File: src/rtl/sub_digit_serial_pkg.sv
// Shared types and helpers for the digit-serial subtractor.
package sub_serial_pkg;

  typedef enum logic [1:0] {
    ST_IDLE = 2'd0,
    ST_RUN  = 2'd1,
    ST_DONE = 2'd2
  } state_t;

  // Counter must hold 0..WIDTH/DIGIT_W.
  function automatic int cnt_w(input int width, input int digit_w);
    return $clog2(width / digit_w + 1);
  endfunction

endpackage

File: src/rtl/sub_digit_serial_if.sv
// Operand/result bundle for sub_digit_serial.
// Valid/ready: a transfer happens on a rising edge where valid and ready are both 1;
// the source holds its payload and valid until then, the sink may drop ready freely.
interface sub_digit_serial_if #(parameter int WIDTH = 16);
  logic             in_valid;
  logic             in_ready;
  logic [WIDTH-1:0] a;
  logic [WIDTH-1:0] b;
  logic             out_valid;
  logic             out_ready;
  logic [WIDTH-1:0] o;
  logic             borrow;

  modport master (
    output in_valid, a, b, out_ready,
    input  in_ready, out_valid, o, borrow
  );

  modport slave (
    input  in_valid, a, b, out_ready,
    output in_ready, out_valid, o, borrow
  );
endinterface

File: src/rtl/sub_digit_serial_cell.sv
// Combinational DIGIT_W-bit subtract: {bo,d} = a - b - bi.
module sub_digit_cell #(
  parameter int DIGIT_W = 1
) (
  input  logic [DIGIT_W-1:0] a,
  input  logic [DIGIT_W-1:0] b,
  input  logic               bi,
  output logic [DIGIT_W-1:0] d,
  output logic               bo
);
  logic [DIGIT_W:0] diff;

  // A negative result sets the extra top bit, which is exactly the borrow out.
  assign diff = {1'b0, a} - {1'b0, b} - {{DIGIT_W{1'b0}}, bi};
  assign d    = diff[DIGIT_W-1:0];
  assign bo   = diff[DIGIT_W];
endmodule

File: src/rtl/sub_digit_serial.sv
// Digit-serial unsigned subtractor o = a - b, LSB digit first, with borrow out.
// Optional build macro SUB_SAT_EN: clamp o to 0 when the final borrow is set.
module sub_digit_serial
  import sub_serial_pkg::*;
#(
  parameter int WIDTH   = 16,
  parameter int DIGIT_W = 1
) (
  input  logic                     clk,
  input  logic                     rst_n,
  sub_digit_serial_if.slave        bus,
  output state_t                   state
);
  localparam int N  = WIDTH / DIGIT_W;
  localparam int CW = cnt_w(WIDTH, DIGIT_W);

  if (WIDTH % DIGIT_W != 0) begin : g_bad_digit
    $error("sub_digit_serial: WIDTH must be a multiple of DIGIT_W");
  end

  state_t             state_q, state_d;
  logic               in_ready_q, out_valid_q;
  logic [WIDTH-1:0]   a_sh, b_sh, res_q, res_next;
  logic [WIDTH+DIGIT_W-1:0] res_cat;
  logic               borrow_q;
  logic [CW-1:0]      cnt_q;
  logic               accept, last_digit;
  logic [DIGIT_W-1:0] cell_d;
  logic               cell_bo;

  sub_digit_cell #(.DIGIT_W(DIGIT_W)) u_cell (
    .a  (a_sh[DIGIT_W-1:0]),
    .b  (b_sh[DIGIT_W-1:0]),
    .bi (borrow_q),
    .d  (cell_d),
    .bo (cell_bo)
  );

  assign accept     = (state_q == ST_IDLE) && in_ready_q && bus.in_valid;
  assign last_digit = (cnt_q == CW'(N - 1));

  // New digit enters at the MSB so the result is aligned after N shifts.
  assign res_cat = {cell_d, res_q};
  always_comb begin
    res_next = res_cat[WIDTH+DIGIT_W-1:DIGIT_W];
`ifdef SUB_SAT_EN
    if (last_digit && cell_bo) res_next = '0;
`endif
  end

  always_comb begin
    state_d = state_q;
    case (state_q)
      ST_IDLE: if (accept) state_d = ST_RUN;
      ST_RUN:  if (last_digit) state_d = ST_DONE;
      ST_DONE: if (out_valid_q && bus.out_ready) state_d = ST_IDLE;
      default: state_d = ST_IDLE;
    endcase
  end

  always_ff @(posedge clk) begin
    if (!rst_n) state_q <= ST_IDLE;
    else        state_q <= state_d;
  end

  always_ff @(posedge clk) begin
    if (!rst_n) begin
      in_ready_q  <= 1'b0;
      out_valid_q <= 1'b0;
      a_sh        <= '0;
      b_sh        <= '0;
      res_q       <= '0;
      borrow_q    <= 1'b0;
      cnt_q       <= '0;
    end else begin
      in_ready_q  <= (state_d == ST_IDLE);
      out_valid_q <= (state_d == ST_DONE);
      if (accept) begin
        a_sh     <= bus.a;
        b_sh     <= bus.b;
        res_q    <= '0;
        borrow_q <= 1'b0;
        cnt_q    <= '0;
      end else if (state_q == ST_RUN) begin
        a_sh     <= a_sh >> DIGIT_W;
        b_sh     <= b_sh >> DIGIT_W;
        res_q    <= res_next;
        borrow_q <= cell_bo;
        cnt_q    <= cnt_q + 1'b1;
      end
    end
  end

  assign bus.in_ready  = in_ready_q;
  assign bus.out_valid = out_valid_q;
  assign bus.o         = res_q;
  assign bus.borrow    = borrow_q;
  assign state         = state_q;
endmodule
File: src/flat_wrapper.sv
// flat-port wrapper written by rule: the top's interface ports become plain ports
module sub_digit_serial_flat import sub_serial_pkg::*;
#(
  parameter int WIDTH   = 16,
  parameter int DIGIT_W = 1
)
  (clk, rst_n, state, bus_in_valid, bus_a, bus_b, bus_out_ready, bus_in_ready, bus_out_valid, bus_o, bus_borrow);
  sub_digit_serial_if #(.WIDTH(WIDTH)) bus_i ();
  input  logic clk;
  input  logic rst_n;
  output state_t state;
  input wire logic [$bits(bus_i.in_valid)-1:0] bus_in_valid;
  input wire logic [$bits(bus_i.a)-1:0] bus_a;
  input wire logic [$bits(bus_i.b)-1:0] bus_b;
  input wire logic [$bits(bus_i.out_ready)-1:0] bus_out_ready;
  output wire logic [$bits(bus_i.in_ready)-1:0] bus_in_ready;
  output wire logic [$bits(bus_i.out_valid)-1:0] bus_out_valid;
  output wire logic [$bits(bus_i.o)-1:0] bus_o;
  output wire logic [$bits(bus_i.borrow)-1:0] bus_borrow;
  assign bus_i.in_valid = bus_in_valid;
  assign bus_i.a = bus_a;
  assign bus_i.b = bus_b;
  assign bus_i.out_ready = bus_out_ready;
  assign bus_in_ready = bus_i.in_ready;
  assign bus_out_valid = bus_i.out_valid;
  assign bus_o = bus_i.o;
  assign bus_borrow = bus_i.borrow;
  sub_digit_serial #(.WIDTH(WIDTH), .DIGIT_W(DIGIT_W)) u_core (.clk(clk), .rst_n(rst_n), .bus(bus_i), .state(state));
endmodule
File: config.mk
export PLATFORM = asap7
export DESIGN_NAME = sub_digit_serial_flat
export DESIGN_NICKNAME = d
export VERILOG_FILES = /design/src/rtl/sub_digit_serial_pkg.sv /design/src/rtl/sub_digit_serial_if.sv /design/src/rtl/sub_digit_serial_cell.sv /design/src/rtl/sub_digit_serial.sv /design/src/flat_wrapper.sv
export SDC_FILE = /design/constraint.sdc
export NUM_CORES = 1
export LEC_CHECK = 0
export ABC_AREA = 1
export ABC_CLOCK_PERIOD_IN_PS = 420
export BUFFER_PORTS_ARGS = -buffer_cell BUFx2_ASAP7_75t_R
export CAP_MARGIN = 25
export CORE_ASPECT_RATIO = 1.4
export CORE_MARGIN = 1
export CORE_UTILIZATION = 45
export CORNER = TC
export CTS_CLUSTER_SIZE = 40
export DETAILED_ROUTE_END_ITERATION = 8
export GPL_ROUTABILITY_DRIVEN = 0
export GPL_TIMING_DRIVEN = 0
export PLACE_DENSITY = 0.65
export REMOVE_ABC_BUFFERS = 1
export SETUP_SLACK_MARGIN = 2.0
export SLEW_MARGIN = 20
export SYNTH_ARGS = -nofsm -noshare
export SYNTH_HDL_FRONTEND = slang
export SYNTH_SLANG_ARGS = --single-unit
File: constraint.sdc
# times in ps, capacitances in fF
create_clock -name clk -period 420 [get_ports clk]
set_input_delay 84 -clock clk [delete_from_list [all_inputs] [get_ports clk]]
set_output_delay 84 -clock clk [all_outputs]
set_load 2 [all_outputs]
* After elaboration in Yosys (flattened, before gate mapping)
Index checks and enable logic that the tools add are counted.
** Word-level totals
- Register bits :: 58
- Output and inout port bits :: 21
- Logic and storage cells :: 31
** Operators by class
- $add $sub $neg :: 3
- Equality and inequality tests :: 4
- Mux-type cells :: 8
- Bitwise operators :: 1
- Reduce and logical (&&, ||, !) cells :: 7
** Operators with widths (number)
- two-way mux 16 bit :: 4
- two-way mux 2 bit :: 3
- case mux 2 bit (3 select lines) :: 1
- adder 5 x 1 -> 5 bit (second input constant) :: 1
- equality test 5 x 4 -> 1 bit (second input constant) :: 1
- equality test 2 bit (second input constant) :: 2
- zero test 2 bit :: 2
- logical AND 1 bit :: 3
- equality test 2 x 1 -> 1 bit (second input constant) :: 1
- nonzero test 2 bit :: 1
- OR reduction 2 bit :: 1
- subtractor 1 x 1 -> 2 bit :: 1
- subtractor 2 x 1 -> 2 bit :: 1
- NOT 1 bit :: 1

* Longest topological paths before layout
Gate-level depths: netlist of the first run.
- Depth after elaboration :: 6
- Mapped depth :: 7
- Mapped depth without buffers :: 7

* By module
From an unflattened synthesis of the first run, not the netlist that was laid out.
** Second synthesis, totals
- Cell total of the unflattened synthesis :: 343
- Area total of the unflattened synthesis :: 41.699 um2
** Modules (own cells, without submodules)
- sub_digit_serial :: instances 1, cells each 340, area an instance 41.349 um2
- sub_digit_cell :: instances 1, cells each 3, area an instance 0.350 um2

* Least setup slack after synthesis of the first run
OpenSTA, ideal clock, no wires.
- Kind :: input-to-reg
- Start :: input port bus_in_valid
- End :: register u_core.a_sh[10]
- Library setup time :: 21.5 ps
- Arrival :: 219.4 ps
- Path slack :: 179.1 ps
- Cell stages on the path :: 7
- Buffers on the path :: 2
- Cell sequence :: INVx1 -> NOR2x2 -> BUFx4f -> BUFx4f -> NAND3x1 -> NAND2x1 -> AOI21x1
** On the way
- Longest elaborated chain between the ends :: 2
- Elaborated cells on any way between the ends :: 3
- Those cells by class :: mux (1); reduce/logical (2)
** RTL lines
- start: declaration :: RTL line flat_wrapper.sv:12 : input wire logic [$bits(bus_i.in_valid)-1:0] bus_in_valid;
- logical AND 1 bit * :: RTL line sub_digit_serial.sv:39 : assign accept = (state_q == ST_IDLE) && in_ready_q && bus.in_valid;
- two-way mux 16 bit / nonzero test 2 bit (equally long branches)
- end signal: assignment :: RTL line sub_digit_serial.sv:79 : a_sh <= bus.a;
- end signal: assignment :: RTL line sub_digit_serial.sv:85 : a_sh <= a_sh >> DIGIT_W;
- end: declaration :: RTL line sub_digit_serial.sv:23 : logic [WIDTH-1:0] a_sh, b_sh, res_q, res_next;
Mark *: on every way between the ends. The rest lies on a longest branch, timed or not.
A chain may end at the register's enable or synchronous reset.

* Final worst setup path of the first run
- Start :: register u_core.state_q[0] (netlist: u_core.state[0])
- End :: register u_core.cnt_q[3]
** On the way
- Longest elaborated chain between the ends :: 4
- Elaborated cells on any way between the ends :: 5
- Those cells by class :: eq/ne (1); reduce/logical (4)
** RTL lines
- start: declaration :: RTL line sub_digit_serial.sv:21 : state_t state_q, state_d;
- start signal: assignment :: RTL line sub_digit_serial.sv:63 : else state_q <= state_d;
- zero test 2 bit :: RTL line sub_digit_serial.sv:39
- logical AND 1 bit (2 in a row) :: RTL line sub_digit_serial.sv:39
- OR reduction 2 bit (no line)
- end signal: assignment :: RTL line sub_digit_serial.sv:89 : cnt_q <= cnt_q + 1'b1;
- end: declaration :: RTL line sub_digit_serial.sv:26 : logic [CW-1:0] cnt_q;
Several ways; a longest one is shown, not always the timed one.

==> results of run 1 <==
## through the flow
step                cell area (um^2)  hold slack (ps)  total power, mW  setup slack, ps  instances
floorplan                       50.3             57.6            0.241            -70.4        407
global placement                57.1             59.3            0.254             -163        557
detailed placement              58.7             60.1            0.258            -59.9        564
CTS                             60.6             44.7            0.379             20.3        582
global route                    60.6             41.9            0.388             4.33        582
finish                          60.6             45.7            0.376             20.5        582
## worst paths after layout
| check | slack (ps) | cells after the start | end |
|---|---|---|---|
| setup / recovery | 21 | 6 | u_core.cnt_q[3] |
| hold / removal | 46 | 3 | u_core.b_sh[0] |
| setup reg to reg | 21 | 6 | u_core.cnt_q[3] |
| hold reg to reg | 61 | 1 | u_core.cnt_q[1] |
## metal layers
| layer | vias up | GRT usage, % |
|---|---|---|
| M1 | 1415 | - |
| M2 | 1727 | 14.1 |
| M3 | 114 | 13.0 |
| M4 | 34 | 2.77 |
| M5 | 0 | 2.43 |
| M6 | 0 | 0 |
| M7 | - | 0 |
## cells in the final DEF, fill, tap and decap left out
master     n
INVx3      3
OAI21x1    1
OA21x2     2
BUFx4      9
AND2x4    11
AO31x2     1
AOI21x1   36
BUFx2     58
NAND3x1   58
BUFx4f     3
NAND2x1   96
BUFx16f    2
INVx2      3
AND2x2     8
BUFx10     1
BUFx6f     3
DFFHQNx1  56
AND4x1     1
NAND2x2    3
OR3x1      2
NOR2x1    26
NOR2x2     1
BUFx12f    1
INVx1     80
DFFHQNx2   1
NOR3x1     1
BUFx12     1
AOI211x1   1
FAx1       1
AND3x1     1
AO21x1    17
## critical path, delay by kind of cell (launching register included)
| kind | cells | cell delay (ps) |
|---|---|---|
| flip-flops | 1 | 71 |
| buffers and inverters | 1 | 90 |
| AND/OR/NAND/NOR | 5 | 209 |
## cell type report
cell class	count	area (um^2)
clock buffers	15	1.62
clock inverters	1	0.0729
fillers	673	55.3
inverters	85	3.82
multi-input cells	267	30.0
flip-flops and latches	57	16.6
well taps	94	2.74
repair buffers	63	5.66
## flip-flops by register name (all words and copies together), names as in the netlist
| register | count |
|---|---|
| u_core.bus.in_ready | 1 |
| u_core.a_sh | 16 |
| u_core.bus.borrow | 1 |
| u_core.state | 1 |
| u_core.cnt_q | 5 |
| u_core.bus.o | 16 |
| u_core.b_sh | 16 |
| u_core.bus.out_valid | 1 |
## logic make-up (layout without fill, tap and decap cells)
group,Yosys count,count (layout),share of synthesized area [%]
AND/OR/NAND/NOR,206,208,43.6
buffers and inverters,112,164,12.7
AO/OA/AOI/OAI,58,58,12.1
flip-flops,57,57,31.2
adder cells (fa/ha/maj),1,1,0.383
## power groups by stage
stage	Sequential (mW)	Clock (mW)	Combinational, mW
2_1_floorplan	0.181	0	0.0604
5_1_grt	0.175	0.132	0.0811
6_report	0.175	0.125	0.0766
3_3_place_gp	0.181	0	0.0733
4_1_cts	0.175	0.126	0.0776
3_5_place_dp	0.181	0	0.0767
==> impl_metrics.yaml, run 1 <==
clock_network:
  postCtsSetupRepairBufs: 0
  cts.path.max_buffers: 2
  h-tree-depth: 3
  clkSinkCount: 57
  clk_pin_slew_ps: 20
  numCtsBuffers: 9
  cts_root_buf: "BUFx4"
  tritoncts: "done"
  cts_resized: 0
  clock_latency_ps: 61
  hold_buffers: 0
yosys:
  synthCells: 434
  seq_area_frac_synth_pct: 31.2
  synth_top_area_share_pct: 31.2
  synth_area_um2: 53.2
  synth.most_common_cell: "NAND2x1"
  ys_top_cells_by_area: "DFFHQNx1 (31%), NAND3x1 (17%), NAND2x1 (15%)"
  synthTopCellsByCount: "NAND2x1 (94), INVx1 (81), NAND3x1 (58), DFFHQNx1 (57), AOI21x1 (36)"
  yosysWarnings: 1
  synth_seq_cells: 57
  ys.flop_type: "DFFHQNx1"
  async_flop_share_pct: 0
  synth_top_area_cell: "DFFHQNx1"
  yosysUniqueCellTypes: 27
  synth.avg_cell_area_um2: 0.123
sta:
  final_hold_viol_count: 0
  fmax_ghz: 2.50
  tns_ps: 0
  worst-slew-pin-transition_ps: 232
  maxSlewHeadroom_pct: 27.4
  rsz0062_at_grt: "false"
  setup_viol: 0
  skew_ps: 4.06
  fin_crit_ps: 399
  period_share_pct: 95.1
  drv_slew: 0
route:
  wl_per_cell_um: 1.45
  top_layer: "M5"
  drc_errors: 0
  vias: 3290
  wl_m3_um: 390
  wl_m2_um: 350
  dr_wl_m4_um: 69
  ant_nets: 0
  drt_iter0_drc: 59
  drt_pass1_iterations: 3
  drt-vias-per-instance: 5.65
  wirelength_um: 841
final_layout:
  area_growth_pct: 13.7
  fin_nets: 520
  antennaDiodeCount: 0
  utilization_pct: 52.3
  drive_above_1_share_pct: 22.7
status:
  status: "finished clean"
worst_setup_path:
  critPathSlowestCell: "NAND2x2"
  start_kind: "flip-flop"
  critPathKind: "flip-flop to flip-flop"
  crit_chain: "INVx2 -> NAND2x2 -> NOR2x1 -> NAND2x1 -> NAND2x1 -> NOR2x1"
  crit_fanout: 33
  cp.required_ps: 468
  cp-end-kind: "flip-flop"
  crit_start: "u_core.state[0]"
  arrival_ps: 448
  worstReg2RegStart: "u_core.state[0]"
  cpPeakStageDelay_ps: 108
run:
  max-cap-violations: 0
power_and_ir_drop:
  p_comb_share_pct: 20.4
  power_density_nw_per_um2: 6210
  p_int_mw: 0.263
  p_seq_share_pct: 46.4
  swShare_pct: 29.9
  p_switching_mw: 0.112
  power_frac_clock_pct: 33.2
  vdd_ir_drop_max_v: 0.00178
  p_leak_nw: 52.6
global_route:
  track_usage_pct: 6.61
  grt_pass1_wl_um: 1450
  grt_pass1_vias: 3415
  overflow: 0
  grt_start_max_net_pins: 34
floorplan:
  start_util_pct: 46.0
  dieArea_um2: 166
  coreArea_um2: 116
  ioPinCount: 57
  num_rows: 47
  dieHeight_um: 14.9
  die_w_um: 11.2
min_path:
  min_from: "bus_b[0]"
  worstHoldPathType: "primary input to flip-flop"
placement:
  hpwlAfterDp_um: 573
  io_buffer_count: 56
Power figures use the tool's default switching activity.
==> inputs of run 2 (changes only) <==
--- a/config.mk
+++ b/config.mk
@@ -13,6 +13,7 @@
 export CORE_MARGIN = 1
 export CORE_UTILIZATION = 45
 export CORNER = TC
+export CTS_BUF_LIST = BUFx4_ASAP7_75t_R BUFx8_ASAP7_75t_R
 export CTS_CLUSTER_SIZE = 40
 export DETAILED_ROUTE_END_ITERATION = 8
 export GPL_ROUTABILITY_DRIVEN = 0
==> impl_metrics.yaml, run 2 (synthesis results as in run 1) <==
final_layout:
  antennaDiodeCount: 0
  layout_commonest_cell: "NAND2x1"
  drive_above_1_share_pct: 22.7
  fill_cells: 674
  layout_common_cells: "NAND2x1 (96), INVx1 (80), NAND3x1 (58), BUFx2 (56), DFFHQNx1 (56)"
  fin_cells: 582
  design_area_um2: 60.6
  fin_nets: 520
  area_growth_pct: 13.9
run:
  max-cap-violations: 0
sta:
  setup_viol: 0
  maxSlewHeadroom_pct: 27.6
  fmax_ghz: 2.52
  rsz0062_at_grt: "false"
  fin_crit_ps: 397
  drv_slew: 0
  period_share_pct: 94.5
  worst-slew-pin-transition_ps: 232
  skew_ps: 3.84
  setup_ws_ps: 23.0
  final_hold_viol_count: 0
status:
  status: "finished clean"
power_and_ir_drop:
  power_density_nw_per_um2: 6280
  p_leak_nw: 52.7
  vdd_ir_drop_max_v: 0.00166
  total_power_mw: 0.381
global_route:
  grt_pass1_vias: 3410
  grt_pass1_wl_um: 1450
  overflow: 0
  grt_start_max_net_pins: 34
  track_usage_pct: 6.61
floorplan:
  dieArea_um2: 166
  start_util_pct: 46.0
  num_rows: 47
  dieHeight_um: 14.9
  ioPinCount: 57
  die_w_um: 11.2
  coreArea_um2: 116
clock_network:
  clkSinkCount: 57
  numCtsBuffers: 9
  tritoncts: "done"
  cts_resized: 0
  hold_buffers: 0
  clock_latency_ps: 61
  cts_root_buf: "BUFx4"
  h-tree-depth: 3
  cts.path.max_buffers: 2
  clk_pin_slew_ps: 20
worst_setup_path:
  critPathKind: "flip-flop to flip-flop"
  cp-end-kind: "flip-flop"
  start_kind: "flip-flop"
  arrival_ps: 445
  crit_start: "u_core.state[0]"
  worstReg2RegStart: "u_core.state[0]"
  crit_fanout: 33
  cp.required_ps: 468
route:
  dr_wl_m4_um: 71
  drt_iter0_drc: 55
  wl_m2_um: 347
  drt-vias-per-instance: 5.64
  wl_m3_um: 394
  wirelength_um: 843
  drc_errors: 0
  drt_pass1_iterations: 2
  wl_per_cell_um: 1.45
  top_layer: "M5"
  vias: 3282
  ant_nets: 0
placement:
  dpl.cell_count: 564
  place_area_um2: 58.7
  hpwlAfterDp_um: 573
  io_buffer_count: 56
  dp_slack_ps: -59.9
min_path:
  worstHoldPathType: "primary input to flip-flop"
  min_from: "bus_b[0]"
run 2: changes by cell type in the layout (fill, tap and decap cells not counted), sizes merged:
cell | previous run | this run
BUF | 78 | 77
INV | 86 | 87
run 2: final cells by class:
cell class | count | area [um^2] | share of cell area (%)
Multi-Input combinational cell | 267 | 30.0 | 49.5
Sequential cell | 57 | 16.6 | 27.4
Timing Repair Buffer | 63 | 5.66 | 9.33
Inverter | 85 | 3.82 | 6.30
Tap cell | 94 | 2.74 | 4.52
Clock buffer | 14 | 1.65 | 2.72
Clock inverter | 2 | 0.131 | 0.216
run 2: what timing repair did:
action                     CTS  global route
setup endpoints to repair   20             0
setup buffers                0             0
hold endpoints to repair     0             0
run 2: power by group:
| part | leakage [nW] | switching (mW) | internal [mW] |
|---|---|---|---|
| Sequential | 12.7 | 0.00311 | 0.172 |
| Combinational | 37.9 | 0.0513 | 0.0253 |
| Clock | 2.16 | 0.0576 | 0.0718 |
| Total | 52.7 | 0.112 | 0.269 |
run 2: critical path, cell delays in order (launching register included):
cell	delay, ps
DFFHQNx1	71
INVx2	91
NAND2x2	108
NOR2x1	53
NAND2x1	23
NAND2x1	13
NOR2x1	12
run 2: worst paths after layout:
path	end	slack, ps	depth (start not counted)
hold / removal	u_core.b_sh[0]	46	3
setup reg to reg	u_core.cnt_q[3]	23	6
hold reg to reg	u_core.cnt_q[1]	61	1
setup / recovery	u_core.cnt_q[3]	23	6
run 2: metrics by stage:
stage / utilization (%) / setup TNS (ps) / hold slack [ps]
after floorplan: - / -3672 / 57.6
after global placement: 49.3 / -8414 / 59.3
after detailed placement: 50.7 / -1024 / 60.1
after CTS: 52.4 / 0 / 44.7
after global routing: 52.4 / 0 / 42.6
final: 52.4 / 0 / 46.1
run 2: per-layer routing:
layer | vias up | track usage (%)
M1 | 1415 | -
M2 | 1718 | 14.1
M3 | 118 | 13.0
M4 | 31 | 2.77
M5 | 0 | 2.36
M6 | 0 | 0
M7 | - | 0
==> inputs of run 3 (changes only) <==
--- a/config.mk
+++ b/config.mk
@@ -18,6 +18,7 @@
 export DETAILED_ROUTE_END_ITERATION = 8
 export GPL_ROUTABILITY_DRIVEN = 0
 export GPL_TIMING_DRIVEN = 0
+export MAX_ROUTING_LAYER = M5
 export PLACE_DENSITY = 0.65
 export REMOVE_ABC_BUFFERS = 1
 export SETUP_SLACK_MARGIN = 2.0
==> impl_metrics.yaml, run 3 (synthesis results as in run 1) <==
worst_setup_path:
  r2r_cells: 6
  cp.required_ps: 468
  r2r-end: "u_core.cnt_q[3]"
  arrival_ps: 448
  critPathKind: "flip-flop to flip-flop"
  cp-end-kind: "flip-flop"
  crit_fanout: 33
  reg2reg_setup_slack_ps: 20
  worstReg2RegStart: "u_core.state[0]"
  start_kind: "flip-flop"
floorplan:
  coreArea_um2: 116
  die_w_um: 11.2
  dieHeight_um: 14.9
  num_rows: 47
  dieArea_um2: 166
  start_util_pct: 46.0
  ioPinCount: 57
min_path:
  worstHoldPathType: "primary input to flip-flop"
  holdPathStages: 3
  whs_endpoint: "u_core.b_sh[0]"
  min_from: "bus_b[0]"
final_layout:
  fin_nets: 520
  layout_commonest_cell: "NAND2x1"
  layout_common_cells: "NAND2x1 (96), INVx1 (80), NAND3x1 (58), BUFx2 (56), DFFHQNx1 (56)"
  utilization_pct: 52.4
  area_growth_pct: 13.9
  antennaDiodeCount: 0
  drive_above_1_share_pct: 22.7
  design_area_um2: 60.6
global_route:
  grt_pass1_wl_um: 1450
  grt_pass1_vias: 3399
  overflow: 0
  track_usage_pct: 8.60
  grt_start_max_net_pins: 34
placement:
  place_area_um2: 58.7
  io_buffer_count: 56
  hpwlAfterDp_um: 573
  dp_slack_ps: -60.0
clock_network:
  clk_pin_slew_ps: 20
  numCtsBuffers: 9
  cts.path.max_buffers: 2
  h-tree-depth: 3
  postCtsSetupRepairBufs: 0
  hold_buffers: 0
  cts_root_buf: "BUFx4"
  tritoncts: "done"
  clock_latency_ps: 61
  cts_resized: 0
  clkSinkCount: 57
route:
  drc_errors: 0
  ant_nets: 0
  drt_pass1_iterations: 2
  wl_per_cell_um: 1.45
  drt_iter0_drc: 53
  wirelength_um: 845
  vias: 3253
  drt-vias-per-instance: 5.59
sta:
  worst-slew-pin-transition_ps: 232
  skew_ps: 3.74
  fin_crit_ps: 400
  period_share_pct: 95.1
  fmax_ghz: 2.50
  rsz0062_at_grt: "false"
  drv_slew: 0
  setup_viol: 0
  final_hold_viol_count: 0
  setup_ws_ps: 20.5
  maxSlewHeadroom_pct: 27.3
power_and_ir_drop:
  power_density_nw_per_um2: 6280
  vdd_ir_drop_max_v: 0.00166
  total_power_mw: 0.381
  p_leak_nw: 52.7
run:
  max-cap-violations: 0
status:
  status: "finished clean"
## run 3: cell counts in the layout (fill, tap and decap cells not counted)
No cell type changed its count.
## run 3: critical path, cell delays in order, from the launching register on
cell	delay, ps
DFFHQNx1	71
INVx2	91
NAND2x2	108
NOR2x1	54
NAND2x1	23
NAND2x1	13
NOR2x1	12
## run 3: routing by layer
| layer | wire length, um | global-route usage, % | share of wire [%] | vias to the layer above |
|---|---|---|---|---|
| M1 | - | - | - | 1415 |
| M4 | 49 | 2.15 | 5.8 | 31 |
| M5 | 25 | 2.26 | 3.0 | 0 |
| M3 | 398 | 13.1 | 47 | 104 |
| M7 | 0 | - | 0 | - |
| M2 | 371 | 14.7 | 44 | 1703 |
| M6 | 0 | - | 0 | 0 |
## run 3: worst max path at each step
stage | from | to | depth (start not counted)
6_report | u_core.state[0] | u_core.cnt_q[3] | 6
5_1_grt | u_core.state[0] | u_core.cnt_q[3] | 6
4_1_cts | u_core.state[0] | u_core.cnt_q[3] | 6
3_5_place_dp | bus_in_valid | u_core.cnt_q[3] | 8
3_3_place_gp | u_core.bus.out_valid | u_core.b_sh[6] | 3
2_1_floorplan | u_core.bus.out_valid | u_core.cnt_q[3] | 6
## run 3: layout make-up
cell class	instances	area, um^2
flip-flops and latches	57	16.6
multi-input cells	267	30.0
clock buffers	14	1.65
clock inverters	2	0.131
repair buffers	63	5.66
well taps	94	2.74
inverters	85	3.82
fillers	674	55.2
## run 3: report_power, final
| group | switching (mW) | internal, mW | leakage, nW |
|---|---|---|---|
| clock | 0.0574 | 0.0718 | 2.16 |
| combinational | 0.0514 | 0.0253 | 37.9 |
| sequential | 0.00312 | 0.172 | 12.7 |
## run 3: metrics by stage
stage / cells / hold WS, ps / setup TNS, ps
2_1_floorplan: 407 / 57.6 / -3672
3_3_place_gp: 557 / 59.3 / -8423
3_5_place_dp: 564 / 60.2 / -1028
4_1_cts: 582 / 44.7 / 0
5_1_grt: 582 / 42.6 / 0
6_report: 582 / 46.4 / 0
